[config.mk]
export PLATFORM = asap7
export DESIGN_NAME = mem_access_unit
export DESIGN_NICKNAME = d
export VERILOG_FILES = /design/src/rtl/mem_access_unit_pkg.sv /design/src/rtl/mem_access_unit_load_align.sv /design/src/rtl/mem_access_unit.sv
export SDC_FILE = /design/constraint.sdc
export NUM_CORES = 1
export LEC_CHECK = 0
export ABC_AREA = 1
export BUFFER_PORTS_ARGS = -buffer_cell BUFx2_ASAP7_75t_R
export CORE_MARGIN = 1.5
export CORE_UTILIZATION = 30
export CORNER = BC
export DETAILED_ROUTE_END_ITERATION = 10
export PLACE_DENSITY = 0.58
export SYNTH_ARGS = -nofsm -noshare
export SYNTH_HDL_FRONTEND = slang
export SYNTH_SLANG_ARGS = --single-unit
[constraint.sdc]
# times in ps, capacitances in fF
create_clock -name clk -period 260 [get_ports clk]
set_clock_uncertainty 10 [all_clocks]
set_input_delay 39 -clock clk [delete_from_list [all_inputs] [get_ports clk]]
set_output_delay 39 -clock clk [all_outputs]
set_load 5 [all_outputs]
[src/rtl/mem_access_unit_pkg.sv]
// mem_access_unit_pkg: funct3 size codes and MEM-stage access FSM state encodings
package mem_access_unit_pkg;
  localparam logic [2:0] F3_LB  = 3'b000;
  localparam logic [2:0] F3_LH  = 3'b001;
  localparam logic [2:0] F3_LW  = 3'b010;
  localparam logic [2:0] F3_LD  = 3'b011;
  localparam logic [2:0] F3_LBU = 3'b100;
  localparam logic [2:0] F3_LHU = 3'b101;
  localparam logic [2:0] F3_LWU = 3'b110;
  localparam logic [1:0] IDLE = 2'd0;
  localparam logic [1:0] REQ  = 2'd1;
  localparam logic [1:0] WAIT = 2'd2;
  localparam logic [1:0] DONE = 2'd3;
endpackage

[src/rtl/mem_access_unit_load_align.sv]
// mem_load_align: extracts a byte/half/word/double from a bus word and sign/zero extends it
//   rdata  : full bus word
//   off    : byte offset of the access within the word
//   funct3 : [1:0] size, [2] 1=zero-extend
//   data   : aligned, extended result
module mem_load_align #(parameter int XLEN = 32) (
  input  logic [XLEN-1:0]              rdata,
  input  logic [$clog2(XLEN/8)-1:0]    off,
  input  logic [2:0]                   funct3,
  output logic [XLEN-1:0]              data
);
  logic [XLEN-1:0] sh;
  logic [XLEN-1:0] mask;
  logic            sign;
  always_comb begin
    sh   = rdata >> {off, 3'b000};
    mask = funct3[1:0] == 2'b00 ? XLEN'('hFF) :
           funct3[1:0] == 2'b01 ? XLEN'('hFFFF) :
           funct3[1:0] == 2'b10 ? XLEN'(32'hFFFF_FFFF) : '1;
    sign = ~funct3[2] & (funct3[1:0] == 2'b00 ? sh[7] :
                         funct3[1:0] == 2'b01 ? sh[15] :
                         funct3[1:0] == 2'b10 ? sh[31] : 1'b0);
    // Bits above the access size come from the sign bit (or zero); a full-width word keeps rdata.
    data = (sh & mask) | ({XLEN{sign}} & ~mask);
  end
endmodule

[src/rtl/mem_access_unit.sv]
// mem_access_unit: MEM-stage data memory access engine on a valid/ready bus
//   valid/mem_read/mem_write/addr/wdata/funct3 : EX/MEM entry
//   hold          : stalls the upstream pipeline while an access is in flight (combinational)
//   bus_req_*     : request channel, driven from latched values in REQ
//   bus_rsp_*     : response channel, accepted in WAIT
//   load_data     : registered load result
//   done/misaligned/access_fault : single-cycle status pulses
module mem_access_unit import mem_access_unit_pkg::*; #(parameter int XLEN = 32) (
  input  logic                clk,
  input  logic                reset_n,
  input  logic                valid,
  input  logic                mem_read,
  input  logic                mem_write,
  input  logic [XLEN-1:0]     addr,
  input  logic [XLEN-1:0]     wdata,
  input  logic [2:0]          funct3,
  output logic                hold,
  output logic                bus_req_valid,
  input  logic                bus_req_ready,
  output logic [XLEN-1:0]     bus_req_addr,
  output logic                bus_req_we,
  output logic [XLEN-1:0]     bus_req_wdata,
  output logic [XLEN/8-1:0]   bus_req_wstrb,
  input  logic                bus_rsp_valid,
  input  logic [XLEN-1:0]     bus_rsp_rdata,
  input  logic                bus_rsp_err,
  output logic [XLEN-1:0]     load_data,
  output logic                done,
  output logic                misaligned,
  output logic                access_fault
);
  localparam int OW = $clog2(XLEN/8);
  localparam int SW = XLEN/8;
  logic [1:0]      state;
  logic [XLEN-1:0] a_q, d_q, ext;
  logic [2:0]      f_q;
  logic            we_q, op, legal, aligned, start;
  logic [2:0]      amask;
  logic [SW-1:0]   base;
  always_comb begin
    op      = valid & (mem_read | mem_write);
    // Stores only look at the size bits, so 3'b111 on a store is a double.
    legal   = (funct3[1:0] != F3_LD[1:0] || XLEN == 64) & (mem_write | funct3 != 3'b111);
    amask   = funct3[1:0] == F3_LB[1:0] ? 3'd0 : funct3[1:0] == F3_LH[1:0] ? 3'd1 :
              funct3[1:0] == F3_LW[1:0] ? 3'd3 : 3'd7;
    aligned = (addr[2:0] & amask) == 3'd0;
    start   = state == IDLE & op & legal & aligned;
    hold    = start | state == REQ | state == WAIT;
    base    = f_q[1:0] == F3_LB[1:0] ? SW'(1) : f_q[1:0] == F3_LH[1:0] ? SW'(3) :
              f_q[1:0] == F3_LW[1:0] ? SW'(4'hF) : '1;
    bus_req_valid = state == REQ;
    bus_req_we    = we_q;
    bus_req_addr  = {a_q[XLEN-1:OW], OW'(0)};
    bus_req_wstrb = we_q ? base << a_q[OW-1:0] : '0;
    bus_req_wdata = f_q[1:0] == F3_LB[1:0] ? {(XLEN/8){d_q[7:0]}} :
                    f_q[1:0] == F3_LH[1:0] ? {(XLEN/16){d_q[15:0]}} :
                    f_q[1:0] == F3_LW[1:0] ? {(XLEN/32){d_q[31:0]}} : d_q;
  end
  mem_load_align #(.XLEN(XLEN)) u_align (
    .rdata  (bus_rsp_rdata),
    .off    (a_q[OW-1:0]),
    .funct3 (f_q),
    .data   (ext)
  );
  always_ff @(posedge clk or negedge reset_n) begin
    if (!reset_n) begin
      state        <= IDLE;
      a_q          <= '0;
      d_q          <= '0;
      f_q          <= '0;
      we_q         <= 1'b0;
      load_data    <= '0;
      done         <= 1'b0;
      misaligned   <= 1'b0;
      access_fault <= 1'b0;
    end else begin
      done         <= state == WAIT & bus_rsp_valid;
      misaligned   <= state == IDLE & op & legal & ~aligned;
      access_fault <= (state == WAIT & bus_rsp_valid & bus_rsp_err) | (state == IDLE & op & ~legal);
      if (start) begin
        state <= REQ;
        a_q   <= addr;
        d_q   <= wdata;
        f_q   <= funct3;
        we_q  <= mem_write;
      end else if (state == REQ && bus_req_ready) begin
        state <= WAIT;
      end else if (state == WAIT && bus_rsp_valid) begin
        state <= DONE;
        if (!bus_rsp_err && !we_q) load_data <= ext;
      end else if (state == DONE) begin
        state <= IDLE;
      end
    end
  end
endmodule

==> out/results.tsv, run 1 <==
metric	value	unit
status	finished, final reports clean	
Worst Hold Class	primary input to flip-flop	
total CTS buffers	9	
CP dominant cell by count	BUFx3	
remaining global-route overflow	0	
end point of the critical path	bus_req_wdata[27]	
Final Routed Wirelength	2520	um
Die Wd	20.5	um
CTS Sinks	105	
slowest stage delay, CP	46	ps
Total GRT Usage	7.20	%
CP endpoint kind	output port	
routability cong.	0.555	
worst-path cell chain	BUFx3, NAND2x2, BUFx6f, NOR2x1, AO221x1, BUFx3	
1st-iter DRT viols	100	
Period minus WS final	256	ps
number of cells on the worst reg-to-reg path	7	
Final nets	1260	
routed len/inst	1.96	um
Synth Cell Area	92.2	um^2
unrepaired setup endpoints after global routing	yes	
Ys Warns	1	
drt pass-1 iters	2	
Max Cap Violations	0	
crit path launch	f_q[1]$_DFFE_PN0P_	
number of global-route vias before repair	7356	
Multi-input gate area	38.3	um^2
PwrDens	33300	mW/mm^2
leakage power	0.0604	uW
Final WS setup	3.80	ps
hpwl dp	1900	um
fmax	3.90	GHz
Yosys cell types	27	
Fillers	1609	
Reg2Reg Setup Slack	22	ps
Clock transition at path regs	27	ps
required time of the worst setup path	211	ps
# placed instances	1111	
core area	302	um^2
FF+latch count, synth	105	
Reg2Reg Launch Point	state[1]$_DFFE_PN0P_	
Die ar.	422	um^2
worst skew pair latency	53	ps
worst r2r dst	load_data[30]$_DFFE_PN0P_	
number of port buffers	210	
# DRC	0	
routed vias/inst	5.87	
slew margin rel.	58.2	%
n_diodes	0	
Die H	20.5	um
type of the worst setup path	flip-flop to output port	
share of post-route cells with drive strength above 1	40.0	%
Worst Path Max Fanout	7	
worst vdd ir	5.50	mV
pin count of the biggest net entering global routing	49	
Final Max Tran Viols	0	
non-filler cells, final	1286	
FF+latch area	39.8	um^2
Syn Area/Cell	0.126	um^2
endpoints failing hold	0	
post-synthesis instance total	730	
Seq/Total Area, Yosys	43.1	%
Arr. time, crit path	207	ps
num rows	64	
Worst Tran Pin Value	134	ps
Final Setup Violations	0	
first-pass GRT wire length	3930	um
clock buffer depth	2	
DR vias	7545	
CTS root buf	BUFx4	
startpoint type of the worst setup path	flip-flop	
slowest CP cell	DFFASRHQNx1	
ANT nets after route	0	
final period utilization	98.5	%
initial core utilization	30.5	%
H-tree level count	3	
dpl ws	30.2	ps
area growth from synthesis to layout	36.8	%
CTS tree	done	
IO Pins	213	
## layout make-up
type / count / share of cell area (%)
sequential: 105 / 31.5
multi-input combinational: 375 / 30.4
timing repair buffer: 385 / 23.7
inverter: 170 / 6.05
tie: 107 / 3.71
tap: 128 / 2.96
clock inverter: 6 / 0.855
clock buffer: 10 / 0.786
## placed cells by master, fill, tap and decap left out, drive strengths merged
cell / count
OAI21: 70
TIELO: 2
CKINVDC: 2
BUF: 395
NAND3: 9
OA21: 25
AO22: 1
AND2: 21
AO32: 1
OA211: 1
NOR3: 1
AND3: 6
INV: 174
OR2: 1
AO21: 55
TIEHI: 105
DFFASRHQN: 105
NOR2: 52
AO221: 8
NAND2: 74
AOI21: 50
## logic make-up after synthesis
kind of cell	count (synthesis)	share of synthesized area, %
buf+inv	248	15.4
simple gates	164	16.5
flops	105	43.1
compound gates	211	24.8
other cells	2	0.0948
## state kept, by name, indices dropped and copies added, names as in the netlist
| register | count |
|---|---|
| bus_req_we | 1 |
| access_fault | 1 |
| d_q | 32 |
| done | 1 |
| f_q | 3 |
| misaligned | 1 |
| state | 2 |
| a_q | 32 |
| load_data | 32 |
## critical path: cells and delay by family, from the launching register on
| family | cells | cell delay (ps) |
|---|---|---|
| buffers and inverters | 3 | 55 |
| AOI/OAI and AO/OA | 1 | 25 |
| DFF | 1 | 46 |
| and+or+nand+nor | 2 | 23 |
## worst min-delay path by stage
stage                             start                   to  slack [ps]  cells after the start
floorplan                       reset_n   a_q[0]$_DFFE_PN0P_          12                      0
global placement    d_q[19]$_DFFE_PN0P_  d_q[19]$_DFFE_PN0P_          29                      1
detailed placement   f_q[2]$_DFFE_PN0P_   f_q[2]$_DFFE_PN0P_          28                      1
CTS                           wdata[21]  d_q[21]$_DFFE_PN0P_        0.06                      4
global route                  funct3[2]   f_q[2]$_DFFE_PN0P_       0.007                      4
finish                          addr[0]   a_q[0]$_DFFE_PN0P_           2                      4
## report_power, final
| part | leakage, uW | internal [uW] | switching [uW] |
|---|---|---|---|
| Clock | 0.00131 | 112 | 242 |
| Combinational | 0.0470 | 1010 | 1680 |
| Sequential | 0.0121 | 1020 | 135 |
| Total | 0.0604 | 2150 | 2060 |
## through the flow
| step | hold slack [ps] | area, um^2 | total power [uW] | TNS, ps | util (%) |
|---|---|---|---|---|---|
| 2_1_floorplan | 12.1 | 96.8 | 3240 | 0 | - |
| 3_3_place_gp | 28.5 | 112 | 3710 | 0 | 37.0 |
| 3_5_place_dp | 28.4 | 112 | 3720 | 0 | 37.0 |
| 4_1_cts | 0.0621 | 126 | 4210 | 0 | 41.6 |
| 5_1_grt | 0.00700 | 126 | 4370 | -30.9 | 41.7 |
| 6_report | 1.85 | 126 | 4200 | 0 | 41.7 |
## cells in the mapped netlist, drive strengths merged
cell type / count / area share (%)
OA21: 25 / 2.8
DFFASRHQN: 105 / 43
NOR3: 1 / 0.17
OAI21: 70 / 8.9
AOI21: 50 / 6.3
INV: 170 / 8.2
NOR2: 52 / 4.9
NAND3: 9 / 1.6
AND3: 6 / 0.57
OR2: 1 / 0.095
AND2: 21 / 2.0
AO221: 8 / 1.3
AO32: 1 / 0.13
OA211: 1 / 0.13
TIELO: 1 / 0.047
AO21: 55 / 5.2
BUF: 78 / 7.2
NAND2: 74 / 7.2
AO22: 1 / 0.14
TIEHI: 1 / 0.047
## repair_timing
| action | CTS | global route |
|---|---|---|
| hold endpoints to repair | 107 | 2 |
| resized for setup | 7 | 10 |
| pin swaps | 2 | 3 |
| setup endpoints to repair | 20 | 11 |
| cloned | 1 | 0 |
| hold buffers | 142 | 1 |
| setup buffers | 13 | 2 |
## layer usage
metal	vias to the layer above	global-route usage [%]	share of wire, %	wire length [um]
M4	89	3.27	11	276
M7	-	0	0	0
M2	4107	16.4	40	1010
M3	420	13.9	46	1150
M1	2929	-	-	-
M6	0	0	0	0
M5	0	1.70	3.4	86
No activity file was read; power rests on OpenSTA's default activity.
==> run 2: changes to the inputs <==
--- a/config.mk
+++ b/config.mk
@@ -6,12 +6,13 @@
 export NUM_CORES = 1
 export LEC_CHECK = 0
 export ABC_AREA = 1
-export BUFFER_PORTS_ARGS = -buffer_cell BUFx2_ASAP7_75t_R
 export CORE_MARGIN = 1.5
 export CORE_UTILIZATION = 30
 export CORNER = BC
+export CTS_BUF_LIST = BUFx4_ASAP7_75t_R BUFx8_ASAP7_75t_R
 export DETAILED_ROUTE_END_ITERATION = 10
-export PLACE_DENSITY = 0.58
+export DONT_BUFFER_PORTS = 1
+export PLACE_DENSITY = 0.52
 export SYNTH_ARGS = -nofsm -noshare
 export SYNTH_HDL_FRONTEND = slang
 export SYNTH_SLANG_ARGS = --single-unit
==> constraint.sdc (replaced) <==
# times in ps, capacitances in fF
create_clock -name clk -period 240 [get_ports clk]
set_clock_uncertainty 10 [all_clocks]
set_input_delay 36 -clock clk [delete_from_list [all_inputs] [get_ports clk]]
set_output_delay 36 -clock clk [all_outputs]
set_load 5 [all_outputs]
==> out/results.tsv, run 2 (same netlist as run 1, synthesis figures left out) <==
metric	value	unit	change
Arr. time, crit path	200	ps	was 207 ps
routed vias/inst	6.00		was 5.87
fmax	4.07	GHz	
Worst Tran Pin Value	207	ps	was 134 ps
CP endpoint kind	output port		unchanged
Worst Path Max Fanout	5		was 7
n_diodes	0		unchanged
share of post-route cells with drive strength above 1	38.9	%	was 40.0%
Final Power	4580	uW	was 4200 uW
end point of the critical path	bus_req_wdata[25]		was bus_req_wdata[27]
hpwl dp	1740	um	was 1900 um
status	finished with violations		was finished, final reports clean
Die ar.	422	um^2	unchanged
Reg2Reg Launch Point	state[0]$_DFFE_PN0P_		was state[1]$_DFFE_PN0P_
Finished Core Util	40.7	%	was 41.7%
Clock transition at path regs	36	ps	was 27 ps
CTS root buf	BUFx4		unchanged
area growth from synthesis to layout	33.3	%	was 36.8%
Fillers	1583		was 1,609
Reg2Reg Setup Slack	4	ps	was 22 ps
Placed Area	96.2	um^2	was 112 um^2
type of the worst setup path	flip-flop to output port		unchanged
Max Cap Violations	0		unchanged
failing checks	negative hold slack, negative setup slack		
remaining global-route overflow	0		unchanged
H-tree level count	3		unchanged
startpoint type of the worst setup path	flip-flop		unchanged
DR vias	7279		was 7,545
num rows	64		unchanged
Final Routed Wirelength	2550	um	was 2520 um
first-pass GRT wire length	3710	um	was 3930 um
required time of the worst setup path	194	ps	was 211 ps
Design Area, Final	123	um^2	was 126 um^2
ANT nets after route	0		unchanged
Total GRT Usage	6.97	%	was 7.20%
# DRC	0		unchanged
Final Setup Violations	6		was 0
worst skew pair latency	52	ps	was 53 ps
commonest non-fill, non-tap cell in the layout	BUFx2		unchanged
slowest CP cell	DFFASRHQNx1		unchanged
top flop regs	a_q x32, d_q x32, load_data x32		unchanged
slowest stage delay, CP	55	ps	was 46 ps
leakage power	0.0595	uW	was 0.0604 uW
routability cong.	0.563		was 0.555
Period minus WS final	246	ps	
CTS Sinks	105		unchanged
initial core utilization	30.5	%	unchanged
Die Wd	20.5	um	unchanged
PwrDens	37200	mW/mm^2	was 33,300 mW/mm^2
Final WS setup	-5.64	ps	was 3.80 ps
core area	302	um^2	unchanged
number of port buffers	0		was 210
slew margin rel.	35.3	%	was 58.2%
setup TNS	-21.2	ps	was 0 ps
most frequent cells in the layout	274 x BUFx2, 162 x INVx1, 105 x DFFASRHQNx1, 105 x TIEHIx1, 70 x OAI21x1		was 344 x BUFx2, 163 x INVx1, 105 x DFFASRHQNx1, 105 x TIEHIx1, 70 x OAI21x1
unrepaired setup endpoints after global routing	yes		unchanged
routed len/inst	2.10	um	was 1.96 um
Die H	20.5	um	unchanged
crit path launch	f_q[1]$_DFFE_PN0P_		unchanged
worst vdd ir	7.52	mV	was 5.50 mV
hold_ws	-0.155	ps	was 1.85 ps
1st-iter DRT viols	143		was 100
worst-path cell chain	NAND2x2, BUFx6f, NOR2x1, AO221x2		was BUFx3, NAND2x2, BUFx6f, NOR2x1, AO221x1, BUFx3
IO Pins	213		unchanged
endpoints failing hold	2		was 0
Worst Hold Class	primary input to flip-flop		unchanged
drt pass-1 iters	4		was 2
number of cells on the worst reg-to-reg path	8		was 7
final period utilization	102	%	
clock buffer depth	2		unchanged
Final nets	1187		was 1,260
Multi-input gate area	39.4	um^2	was 38.3 um^2
non-filler cells, final	1213		was 1,286
CTS tree	done		unchanged
FF+latch area	39.8	um^2	unchanged
pin count of the biggest net entering global routing	97		was 49
number of global-route vias before repair	6624		was 7,356
worst r2r dst	load_data[2]$_DFFE_PN0P_		was load_data[30]$_DFFE_PN0P_
total CTS buffers	9		unchanged
Final Max Tran Viols	0		unchanged
# placed instances	900		was 1,111
==> run 2: where the power goes <==
group	switching, uW	internal (uW)
registers	153	1110
logic	1820	1090
clock network	275	131
==> run 2: how the worst min path moves through the flow <==
stage / from / to / slack (ps) / cells after the start
floorplan: reset_n / a_q[0]$_DFFE_PN0P_ / 9 / 0
global placement: reset_n / load_data[0]$_DFFE_PN0P_ / 17 / 0
detailed placement: reset_n / load_data[30]$_DFFE_PN0P_ / 17 / 0
CTS: wdata[23] / d_q[23]$_DFFE_PN0P_ / -30 / 2
global route: bus_rsp_valid / state[0]$_DFFE_PN0P_ / -0.2 / 4
finish: wdata[0] / d_q[0]$_DFFE_PN0P_ / -0.2 / 5
==> run 2: critical path: cells and delay by family (launching register included) <==
family | cells | cell delay (ps)
DFF | 1 | 55
buffers and inverters | 1 | 19
AOI/OAI and AO/OA | 1 | 35
and+or+nand+nor | 2 | 34
==> run 2: metal layers <==
layer  up-vias  GRT usage (%)  wire length (um)
M1        2784              -                 -
M2        3928           14.1               925
M3         445           13.3              1160
M4         116           4.72               346
M5           6           2.20               114
M6           0              0                 0
M7           -              0                 0
==> run 2: area by class of cell <==
type / count / area share [%]
Multi-Input combinational cell: 376 / 32.1
Timing Repair Buffer: 311 / 20.2
Sequential cell: 105 / 32.4
Inverter: 170 / 6.21
Clock buffer: 10 / 0.830
Tie cell: 107 / 3.81
Tap cell: 128 / 3.04
Clock inverter: 6 / 1.46
==> run 2: what timing repair did <==
item,4_1_cts,5_1_grt
endpoints found under the setup margin,20,45
setup buffers,17,3
endpoints found under the hold margin,206,56
hold buffers,188,87
cloned,2,1
pin swaps,6,6
==> run 2: through the flow <==
step	setup WS, ps	hold WS (ps)
floorplan	16.7	9.10
global placement	22.9	17.1
detailed placement	21.3	17.1
CTS	-7.15	-30.1
global route	-14.4	-0.208
finish	-5.64	-0.155
==> run 3: changes to the inputs <==
--- a/config.mk
+++ b/config.mk
@@ -5,7 +5,7 @@
 export SDC_FILE = /design/constraint.sdc
 export NUM_CORES = 1
 export LEC_CHECK = 0
-export ABC_AREA = 1
+export ABC_AREA = 0
 export CORE_MARGIN = 1.5
 export CORE_UTILIZATION = 30
 export CORNER = BC
==> out/results.tsv, run 3 <==
metric	value	unit	change
routed len/inst	2.32	um	was 2.10 um
complex-gate fraction of the synthesized area	24.3	%	was 24.8%
top flop regs	a_q x32, d_q x32, load_data x32		unchanged
total CTS buffers	9		unchanged
Final Routed Wirelength	2370	um	was 2550 um
PwrDens	39100	mW/mm^2	was 37,200 mW/mm^2
post-synthesis simple-gate area fraction	16.1	%	was 16.5%
CP endpoint kind	output port		unchanged
DR vias	6484		was 7,279
Worst Hold Class	primary input to flip-flop		unchanged
leakage power	0.0527	uW	was 0.0595 uW
Final Setup Violations	0		was 6
final period utilization	98.1	%	was 102%
fmax	4.25	GHz	was 4.07 GHz
core area	276	um^2	was 302 um^2
remaining global-route overflow	0		unchanged
most frequent cells in the layout	175 x BUFx2, 116 x AO21x1, 108 x INVx1		was 274 x BUFx2, 162 x INVx1, 105 x DFFASRHQNx1, 105 x TIEHIx1, 70 x OAI21x1
pin count of the biggest net entering global routing	96		was 97
Yosys cell types	27		unchanged
CTS Sinks	105		unchanged
share of post-route cells with drive strength above 1	44.7	%	was 38.9%
slowest stage delay, CP	46	ps	was 55 ps
Seq/Total Area, Yosys	47.0	%	was 43.1%
Arr. time, crit path	190	ps	was 200 ps
routed vias/inst	6.34		was 6.00
routability cong.	0.558		was 0.563
Period minus WS final	236	ps	was 246 ps
Total GRT Usage	7.28	%	was 6.97%
number of port buffers	0		unchanged
ANT nets after route	0		unchanged
FF+latch count, synth	105		unchanged
Worst Path Max Fanout	3		was 5
clock buffer depth	2		unchanged
status	finished, final reports clean		was finished with violations
Syn Area/Cell	0.130	um^2	was 0.126 um^2
H-tree level count	3		unchanged
n_diodes	0		unchanged
number of global-route vias before repair	6000		was 6,624
num rows	61		was 64
Die Wd	19.8	um	was 20.5 um
Final nets	1002		was 1,187
dominant cell type by area after synthesis	DFFASRHQNx1		unchanged
Fillers	1476		was 1,583
required time of the worst setup path	194	ps	about the same
# DRC	0		unchanged
commonest non-fill, non-tap cell in the layout	BUFx2		unchanged
endpoints failing hold	0		was 2
startpoint type of the worst setup path	flip-flop		unchanged
worst-path cell chain	OA211x2, NAND2x2, NOR2x2, OR3x2		was NAND2x2, BUFx6f, NOR2x1, AO221x2
commonest cells in the netlist	124 x AO21x1, 108 x INVx1, 105 x DFFASRHQNx1		was 163 x INVx1, 105 x DFFASRHQNx1, 71 x NAND2x1
Worst Tran Pin Value	269	ps	was 207 ps
adder-cell share of the synthesized area	0	%	unchanged
Final WS setup	4.47	ps	was -5.64 ps
Synth Flop Type	DFFASRHQNx1		unchanged
IO Pins	213		unchanged
Reg2Reg Setup Slack	10	ps	was 4 ps
unrepaired setup endpoints after global routing	yes		unchanged
Ys Warns	1		unchanged
worst skew pair latency	52	ps	about the same
1st-iter DRT viols	176		was 143
Die ar.	392	um^2	was 422 um^2
count leader, synth	AO21x1		was INVx1
Final Max Tran Viols	0		unchanged
hpwl dp	1710	um	was 1740 um
slew margin rel.	16.0	%	was 35.3%
top post-synthesis cells by area	DFFASRHQNx1 47%, AO21x1 13%, AND2x2 10%		was DFFASRHQNx1 43%, OAI21x1 8.9%, INVx1 7.7%
Die H	19.8	um	was 20.5 um
area growth from synthesis to layout	24.2	%	was 33.3%
post-synthesis xor/xnor area fraction	0	%	unchanged
slowest CP cell	DFFASRHQNx1		unchanged
CTS root buf	BUFx4		unchanged
dpl ws	25.4	ps	was 21.3 ps
worst vdd ir	6.04	mV	was 7.52 mV
post-synth top area share	47.0	%	was 43.1%
Clock transition at path regs	25	ps	was 36 ps
Synth Cell Area	84.6	um^2	was 92.2 um^2
type of the worst setup path	flip-flop to output port		unchanged
initial core utilization	30.7	%	was 30.5%
first-pass GRT wire length	3490	um	was 3710 um
drt pass-1 iters	3		was 4
largest family of logic cells by synthesized area	compound AO/OA/AOI/OAI gates		unchanged
post-synthesis instance total	651		was 730
post-synthesis async set-or-reset flop share	100	%	unchanged
Finished Core Util	38.1	%	was 40.7%
Max Cap Violations	0		unchanged
CTS tree	done		unchanged
run 3: cell types whose count changed in the layout (fill, tap and decap cells not counted), moves of 9 or more:
cell,before,now
INVx1,162,108
NAND2x1,66,32
AND2x2,21,98
NAND3x1,9,0
AOI21x1,50,1
AO21x1,41,116
OA211x2,1,21
OAI21x1,70,0
OA22x2,0,17
NOR2x1,47,1
BUFx2,274,175
run 3: critical path, delay by kind of cell (launching register included):
kind | cells | cell delay, ps
flops | 1 | 46
compound gates | 1 | 33
simple gates | 3 | 57
run 3: routing by layer:
layer | track usage, % | vias to the layer above | wire [um] | part of all wire (%)
M7 | 0 | - | 0 | 0
M6 | 0 | 0 | 0 | 0
M5 | 2.94 | 0 | 140 | 5.9
M4 | 3.78 | 123 | 302 | 13
M3 | 13.5 | 428 | 1050 | 44
M2 | 15.8 | 3509 | 883 | 37
M1 | - | 2424 | - | -
run 3: path summary, 6_finish.rpt:
| kind | startpoint | depth (start not counted) | to |
|---|---|---|---|
| min in group asynchronous | reset_n | 4 | d_q[20]$_DFFE_PN0P_ |
| max in group asynchronous | reset_n | 4 | load_data[27]$_DFFE_PN0P_ |
| hold / removal | bus_rsp_rdata[29] | 4 | load_data[13]$_DFFE_PN0P_ |
| hold reg to reg | load_data[11]$_DFFE_PN0P_ | 1 | load_data[11]$_DFFE_PN0P_ |
| setup / recovery | state[0]$_DFFE_PN0P_ | 4 | hold |
| setup reg to reg | f_q[0]$_DFFE_PN0P_ | 8 | load_data[20]$_DFFE_PN0P_ |
run 3: what timing repair did:
action	CTS	global route
cloned	0	0
setup buffers	7	2
pin swaps	2	4
endpoints found under the hold margin	194	4
hold buffers	170	6
endpoints found under the setup margin	26	19
run 3: cell families (layout without fill, tap and decap cells):
family,count (synthesis),after routing
flip-flops,105,105
other,2,107
AO/OA/AOI/OAI,202,202
AND/OR/NAND/NOR,155,155
buffers and inverters,187,331
run 3: area by class of cell:
| type | instances | area (um^2) | area share [%] |
|---|---|---|---|
| well taps | 122 | 3.56 | 3.39 |
| tie cells | 107 | 4.68 | 4.45 |
| clock inverters | 5 | 0.379 | 0.361 |
| clock buffers | 11 | 1.12 | 1.07 |
| inverters | 110 | 4.84 | 4.61 |
| multi-input cells | 357 | 34.5 | 32.9 |
| flip-flops and latches | 105 | 39.8 | 37.9 |
| repair buffers | 205 | 16.1 | 15.4 |
run 3: metrics by stage:
stage | area, um^2 | instances | power [uW] | hold WS, ps | TNS (ps)
2_1_floorplan | 89.2 | 756 | 3460 | 9.10 | 0
3_3_place_gp | 89.0 | 821 | 3560 | 16.9 | 0
5_1_grt | 105 | 1022 | 4260 | 0.0820 | -14.3
3_5_place_dp | 89.0 | 821 | 3570 | 17.4 | 0
6_report | 105 | 1022 | 4100 | 3.11 | 0
4_1_cts | 104 | 1014 | 4080 | -3.64 | 0
run 3: power by group:
group,internal (uW),total (uW),switching (uW)
sequential,1120,1290,169
combinational,948,2470,1520
clock,121,349,228
total,2190,4100,1910
